$ cat config.mk
export PLATFORM = asap7
export DESIGN_NAME = layer_mac_sequencer
export DESIGN_NICKNAME = d
export VERILOG_FILES = /design/src/rtl/nn_pkg.sv /design/src/rtl/layer_mac_sequencer_mac_unit.sv /design/src/rtl/layer_mac_sequencer.sv
export SDC_FILE = /design/constraint.sdc
export NUM_CORES = 2
export LEC_CHECK = 0
export BUFFER_PORTS_ARGS = -buffer_cell BUFx2_ASAP7_75t_R
export CORE_AREA = 1 1 31.6 31.8
export CORNER = BC
export CTS_BUF_LIST = BUFx2_ASAP7_75t_R
export DETAILED_ROUTE_END_ITERATION = 7
export DIE_AREA = 0 0 32.6 32.8
export GPL_TIMING_DRIVEN = 0
export PLACE_DENSITY = 0.79
export SLEW_MARGIN = 15
export SYNTH_ARGS = -nofsm -noshare
export SYNTH_HDL_FRONTEND = slang
export SYNTH_HIERARCHICAL = 1
export SYNTH_MINIMUM_KEEP_SIZE = 0
export SYNTH_SLANG_ARGS = --single-unit
export TNS_END_PERCENT = 100
$ cat constraint.sdc
# times in ps, capacitances in fF
create_clock -name clk -period 1450 [get_ports clk]
set_input_delay 145 -clock clk [delete_from_list [all_inputs] [get_ports clk]]
set_output_delay 145 -clock clk [all_outputs]
set_load 2 [all_outputs]
$ cat src/rtl/nn_pkg.sv
// Shared fixed-point types, sequencer state encoding and activation helper
// for the fully-connected layer datapath.
package nn_pkg;

  localparam int FX_W = 32;

  typedef logic signed [FX_W-1:0] fx_t;

  typedef enum logic [2:0] {
    IDLE  = 3'd0,
    MAC   = 3'd1,
    BIAS  = 3'd2,
    WRITE = 3'd3,
    DONE  = 3'd4
  } seq_state_e;

  function automatic fx_t relu(fx_t x);
    return x[FX_W-1] ? '0 : x;
  endfunction

endpackage

$ cat src/rtl/layer_mac_sequencer_mac_unit.sv
// Signed fixed-point multiply-accumulate: full-width product, rescaled by
// FRAC_W bits, accumulated with wrap-around.
module mac_unit
  import nn_pkg::*;
#(
  parameter int DATA_W = FX_W,
  parameter int FRAC_W = 16
) (
  input  logic                     clk,
  input  logic                     rst_n,
  input  logic                     clr_i,
  input  logic                     en_i,
  input  logic signed [DATA_W-1:0] a_i,
  input  logic signed [DATA_W-1:0] b_i,
  output logic signed [DATA_W-1:0] acc_o
);

  logic signed [2*DATA_W-1:0] prod;
  logic signed [DATA_W-1:0]   scaled;
  logic signed [DATA_W-1:0]   acc_q;
  logic                       unused_prod;

  assign prod        = (2*DATA_W)'(a_i) * (2*DATA_W)'(b_i);
  assign scaled      = prod[FRAC_W+DATA_W-1:FRAC_W];
  // Integer overflow bits and sub-LSB fraction are intentionally discarded.
  assign unused_prod = ^{prod[2*DATA_W-1:FRAC_W+DATA_W], prod[FRAC_W-1:0]};

  always_ff @(posedge clk or negedge rst_n) begin
    if (!rst_n) begin
      acc_q <= '0;
    end else if (clr_i) begin
      acc_q <= '0;
    end else if (en_i) begin
      acc_q <= acc_q + scaled;
    end
  end

  assign acc_o = acc_q;

endmodule

$ cat src/rtl/layer_mac_sequencer.sv
// Sequences one fully-connected layer through a single shared MAC, adding bias
// and ReLU per node and handing each result downstream over valid/ready.
module layer_mac_sequencer
  import nn_pkg::*;
#(
  parameter int N_INPUTS = 784,
  parameter int N_NODES  = 16,
  parameter int DATA_W   = FX_W,
  parameter int FRAC_W   = 16
) (
  input  logic                                  clk,
  input  logic                                  rst_n,
  input  logic                                  start,
  input  logic                                  abort,
  output logic                                  busy,
  output logic                                  done,
  output logic                                  rd_en,
  output logic [$clog2(N_INPUTS)-1:0]           in_addr,
  output logic [$clog2(N_INPUTS*N_NODES)-1:0]   w_addr,
  output logic [$clog2(N_NODES)-1:0]            b_addr,
  input  logic [DATA_W-1:0]                     in_data,
  input  logic [DATA_W-1:0]                     w_data,
  input  logic [DATA_W-1:0]                     b_data,
  output logic                                  res_valid,
  input  logic                                  res_ready,
  output logic [$clog2(N_NODES)-1:0]            res_node,
  output logic [DATA_W-1:0]                     res_data
);

  localparam int IDX_W  = $clog2(N_INPUTS);
  localparam int NODE_W = $clog2(N_NODES);
  localparam int WA_W   = $clog2(N_INPUTS*N_NODES);

  seq_state_e               state_q, state_d;
  logic [IDX_W-1:0]         idx_q, idx_d;
  logic [NODE_W-1:0]        node_q, node_d;
  logic                     issued_q, issued_d;
  logic                     vld_q;
  logic                     res_valid_q, res_valid_d;
  logic [NODE_W-1:0]        res_node_q, res_node_d;
  logic [DATA_W-1:0]        res_data_q, res_data_d;
  logic                     acc_clr;
  logic signed [DATA_W-1:0] acc;
  logic signed [DATA_W-1:0] biased;

  assign biased = acc + $signed(b_data);

  // issued_q marks that the node's last address is out; the following MAC cycle drains it.
  always_comb begin
    state_d     = state_q;
    idx_d       = idx_q;
    node_d      = node_q;
    issued_d    = issued_q;
    res_valid_d = res_valid_q;
    res_node_d  = res_node_q;
    res_data_d  = res_data_q;
    rd_en       = 1'b0;
    acc_clr     = 1'b0;
    if (abort) begin
      state_d     = IDLE;
      idx_d       = '0;
      node_d      = '0;
      issued_d    = 1'b0;
      res_valid_d = 1'b0;
      acc_clr     = 1'b1;
    end else begin
      case (state_q)
        IDLE: begin
          if (start) begin
            state_d  = MAC;
            idx_d    = '0;
            node_d   = '0;
            issued_d = 1'b0;
            acc_clr  = 1'b1;
          end
        end
        MAC: begin
          if (!issued_q) begin
            rd_en = 1'b1;
            if (idx_q == IDX_W'(N_INPUTS-1)) issued_d = 1'b1;
            else                             idx_d    = idx_q + IDX_W'(1);
          end else begin
            state_d = BIAS;
          end
        end
        BIAS: begin
          res_data_d  = relu(biased);
          res_node_d  = node_q;
          res_valid_d = 1'b1;
          state_d     = WRITE;
        end
        WRITE: begin
          if (res_ready) begin
            res_valid_d = 1'b0;
            if (node_q == NODE_W'(N_NODES-1)) begin
              state_d = DONE;
            end else begin
              node_d   = node_q + NODE_W'(1);
              idx_d    = '0;
              issued_d = 1'b0;
              acc_clr  = 1'b1;
              state_d  = MAC;
            end
          end
        end
        DONE: begin
          state_d  = IDLE;
          idx_d    = '0;
          node_d   = '0;
          issued_d = 1'b0;
        end
        default: state_d = IDLE;
      endcase
    end
  end

  always_ff @(posedge clk or negedge rst_n) begin
    if (!rst_n) begin
      state_q     <= IDLE;
      idx_q       <= '0;
      node_q      <= '0;
      issued_q    <= 1'b0;
      vld_q       <= 1'b0;
      res_valid_q <= 1'b0;
      res_node_q  <= '0;
      res_data_q  <= '0;
    end else begin
      state_q     <= state_d;
      idx_q       <= idx_d;
      node_q      <= node_d;
      issued_q    <= issued_d;
      vld_q       <= rd_en;
      res_valid_q <= res_valid_d;
      res_node_q  <= res_node_d;
      res_data_q  <= res_data_d;
    end
  end

  mac_unit #(
    .DATA_W (DATA_W),
    .FRAC_W (FRAC_W)
  ) u_mac (
    .clk   (clk),
    .rst_n (rst_n),
    .clr_i (acc_clr),
    .en_i  (vld_q),
    .a_i   ($signed(in_data)),
    .b_i   ($signed(w_data)),
    .acc_o (acc)
  );

  assign busy      = (state_q != IDLE);
  assign done      = (state_q == DONE);
  assign in_addr   = idx_q;
  assign w_addr    = WA_W'(node_q) * WA_W'(N_INPUTS) + WA_W'(idx_q);
  assign b_addr    = node_q;
  assign res_valid = res_valid_q;
  assign res_node  = res_node_q;
  assign res_data  = res_data_q;

endmodule
==> metrics.md <==
| Metric | Value |
|---|---|
| M3 Wirelength | `~6700 microns` |
| M2 layer wirelength in the final routing | `~3800 microns` |
| Relative area change from synthesis to final layout | `4.53%` |
| Sequential cell area in the final layout | `33.0 sq um` |
| Cell class contributing the biggest share of worst-path delay | `adder cells` |
| Sort of element at the end of the critical path | `flop` |
| Crit share post-route | `between 70% and 80%` |
| Transition time at the pin with the least slew margin | `around 130 ps` |
| # clock sinks | `87` |
| Total wirelength of the detailed-routed design | `between 10000 and 15000 microns` |
| Wire per inst | `2.33 microns` |
| Status | `complete, no violations` |
| Fraction of layout instances using a drive strength above 1 | `roughly 38%` |
| Area of the multi-input gates | `435 sq um` |
| Die Width | `between 30 and 40 microns` |
| Shortest period the worst path allows | `1118 ps` |
| Vias in the first global route | `between 30000 and 40000` |
| Post-synthesis sequential area ratio | `under 10%` |
| Longest Clk Path Bufs | `2` |
| Starting utilization of the core area | `between 50% and 60%` |
| RSZ-0062 raised after global routing | `no` |
| Buffers & Inverters on Critical Path | `11` |
| Yosys warning total | `33` |
| Worst min-delay path category | `reg -> reg` |
| Wire length of the first global-routing pass | `roughly 21000 microns` |
| Quantity of gates resized following cts | `0` |
| Routed length on M4 | `around 2400 microns` |
| Ant diodes | `0` |
| First DRT Iteration DRCs | `1025` |
| CTS H-tree lvls | `3` |
| Residual DRC count | `0` |
| Clock tree from TritonCTS | `done` |
| Max Clk Rate | `0.895 GHz` |
| Number of port buffers | `148` |
| Congestion Overflow GR | `0` |
| CP startpoint kind | `input pin` |
| Worst Path Arrival | `1170 ps` |
| Number of hold buffers added after cts | `0` |
| Die Outline Area | `roughly 1100 sq um` |
| Clock input transition at the sequential cells of the worst setup and hold paths | `33 ps` |
| Post-CTS Setup Repair Bufs | `0` |
| Crit Path Class | `in -> reg` |
| Filler cells | `5147` |
| Clock latency on the worst-skew pair | `56 ps` |
| Routability-driven placement congestion ratio | `0.660` |
| Detailed placement HPWL | `12100 microns` |
| Biggest fanout along the worst timing path | `10` |
| Final hold violation count | `0` |
| Root Buffer | `BUFx2` |
| Count of state elements after synthesis | `87` |
| Number of different library cells in the post-synthesis netlist | `51` |
| Mapped Cells | `around 5200` |
| Maximum Capacitance Violations | `0` |
| Pin count of the biggest net entering global routing | `38` |
| Final Max Tran Viols | `0` |
| Number of nets with antenna violations after routing | `0` |
| Clock Skews | `about 7.7 ps` |
| Area of the core region | `between 900 and 1000 sq um` |
| Total number of nets in the final design | `6410` |
| Die height | `32.8 microns` |
| Synthesized area | `between 500 and 600 sq um` |
| Finish-stage setup viols | `0` |
| Initial DRT Pass Iterations | `6` |
| Total number of vias | `40650` |
| Post-DR vias/cell | `7.03` |
| Total clock buffers created by CTS | `9` |
| Max stage delay on crit path | `81 ps` |
| FP Rows | `113` |
| Number of top-level pins | `169` |
| Max-slew headroom | `59.1%` |
| Overall Global Routing Usage | `around 16%` |
| Dominant cell type by count on the critical path | `FAx1` |
| Most used flip-flop cell after synthesis | `DFFASRHQNx1` |
| Cell with the largest stage delay on the worst path | `FAx1` |
| Required time of the critical path | `1502 ps` |
| Post-synthesis async set-or-reset flop share | `100%` |
| Avg Cell Area, Syn | `0.106 sq um` |
| Final-layout setup total negative slack | `0 ps` |
[layout make-up]
class,instances,area share (%)
Tie cell,88,0.662
Timing Repair Buffer,150,1.97
Clock inverter,7,0.201
Clock buffer,9,0.113
Multi-Input combinational cell,3314,74.8
Inverter,1604,12.1
Sequential cell,87,5.67
Buffer,238,3.12
Tap cell,283,1.42
[layer usage]
metal	share of wire (%)	global-route usage (%)	vias up
M1	-	-	13757
M2	28	33.5	23175
M3	50	32.4	3361
M4	17	5.97	333
M5	4.2	3.99	20
M6	0.14	0	4
M7	0.022	0	-
[final timing paths]
| kind | from | end | slack, ps | cells past startpoint |
|---|---|---|---|---|
| worst min-delay path | res_data[1]$_DFFE_PN0P_ | res_data[1]$_DFFE_PN0P_ | 38 | 1 |
| max in group asynchronous | rst_n | u_mac/acc_o[21]$_DFFE_PN0P_ | 1289 | 2 |
| min in group asynchronous | rst_n | in_addr[2]$_DFFE_PN0P_ | 90 | 1 |
| worst max-delay path | w_data[2] | u_mac/acc_o[30]$_DFFE_PN0P_ | 332 | 39 |
| worst min register to register | res_data[1]$_DFFE_PN0P_ | res_data[1]$_DFFE_PN0P_ | 38 | 1 |
| worst max register to register | u_mac/acc_o[0]$_DFFE_PN0P_ | u_mac/acc_o[30]$_DFFE_PN0P_ | 1065 | 14 |
[layout by cell type (no fill, tap or decap), types with 3 or more instances in the layout]
master,count
FAx1,817
OA21x2,74
AO221x1,13
XNOR2x2,239
OAI21x1,40
NAND2x1,188
BUFx6f,10
BUFx2,382
AO32x1,10
AOI21x1,38
MAJx2,121
AO211x2,13
OR2x4,3
TIEHIx1,87
OR5x1,8
AND3x1,118
AOI22x1,3
AND4x1,24
NOR3x1,9
OR3x1,73
OR2x2,68
OA31x2,7
XNOR2x1,3
OR4x1,16
AO21x1,115
NAND3x1,15
XOR2x2,139
NOR2x1,86
BUFx3,3
INVx1,1603
AOI211x1,9
INVx5,3
AND2x2,944
AO31x2,4
AO22x1,14
OAI22x1,35
DFFASRHQNx1,87
OA211x2,50
[per-stage QoR]
stage	utilization, %	cell area [sq um]	hold WS [ps]	setup slack, ps	std cells
finish	62.4	582	38.3	332	5780
global route	62.4	582	39.6	306	5780
CTS	62.4	582	38.6	343	5780
detailed placement	62.2	580	38.5	281	5764
global placement	62.1	579	38.3	291	5762
floorplan	-	560	37.3	398	5331
[cells in the mapped netlist, types with 8 or more instances]
cell type    number  area share, %
AND2x2          944             15
AND3x1          118            1.9
AND4x1           24           0.44
AO211x2          13           0.55
AO21x1          115            1.8
AO221x1          13           0.34
AO22x1           14           0.33
AO32x1           10           0.21
AOI211x1          9           0.28
AOI21x1          38           0.80
BUFx2           225            2.9
BUFx6f           10           0.26
DFFASRHQNx1      87            5.9
FAx1            817             30
INVx1          1603             13
MAJx2           121            2.9
NAND2x1         188            3.0
NAND3x1          15           0.43
NOR2x1           86            1.4
NOR3x1            9           0.26
OA211x2          50            1.0
OA21x2           74            1.4
OAI21x1          40           0.84
OAI22x1          35           0.92
OR2x2            68            1.1
OR3x1            73            1.1
OR4x1            16           0.29
OR5x1             8           0.17
XNOR2x2         239            6.9
XOR2x2          139            4.0
[cells by family (layout without fill, tap and decap cells)]
logic type	count (synthesis)	after routing	share of synthesized area, %
adder cells (fa/ha/maj)	938	938	32.8
XOR/XNOR	381	381	11.0
other	3	88	0.0236
AND/OR/NAND/NOR	1560	1560	25.1
buffers and inverters	1842	2008	15.9
flip-flops	87	87	5.93
AO/OA/AOI/OAI	435	435	9.27
[registers in the layout, summed over array words and instances (netlist names)]
name	flops
res_node	4
state_q	3
in_addr	10
issued_q	1
b_addr	4
res_valid	1
vld_q	1
res_data	31
u_mac/acc_o	32
Power is left out: the tool's default activity adds up to more than one toggle a clock period on the data nets, which glitch-free logic cannot reach.
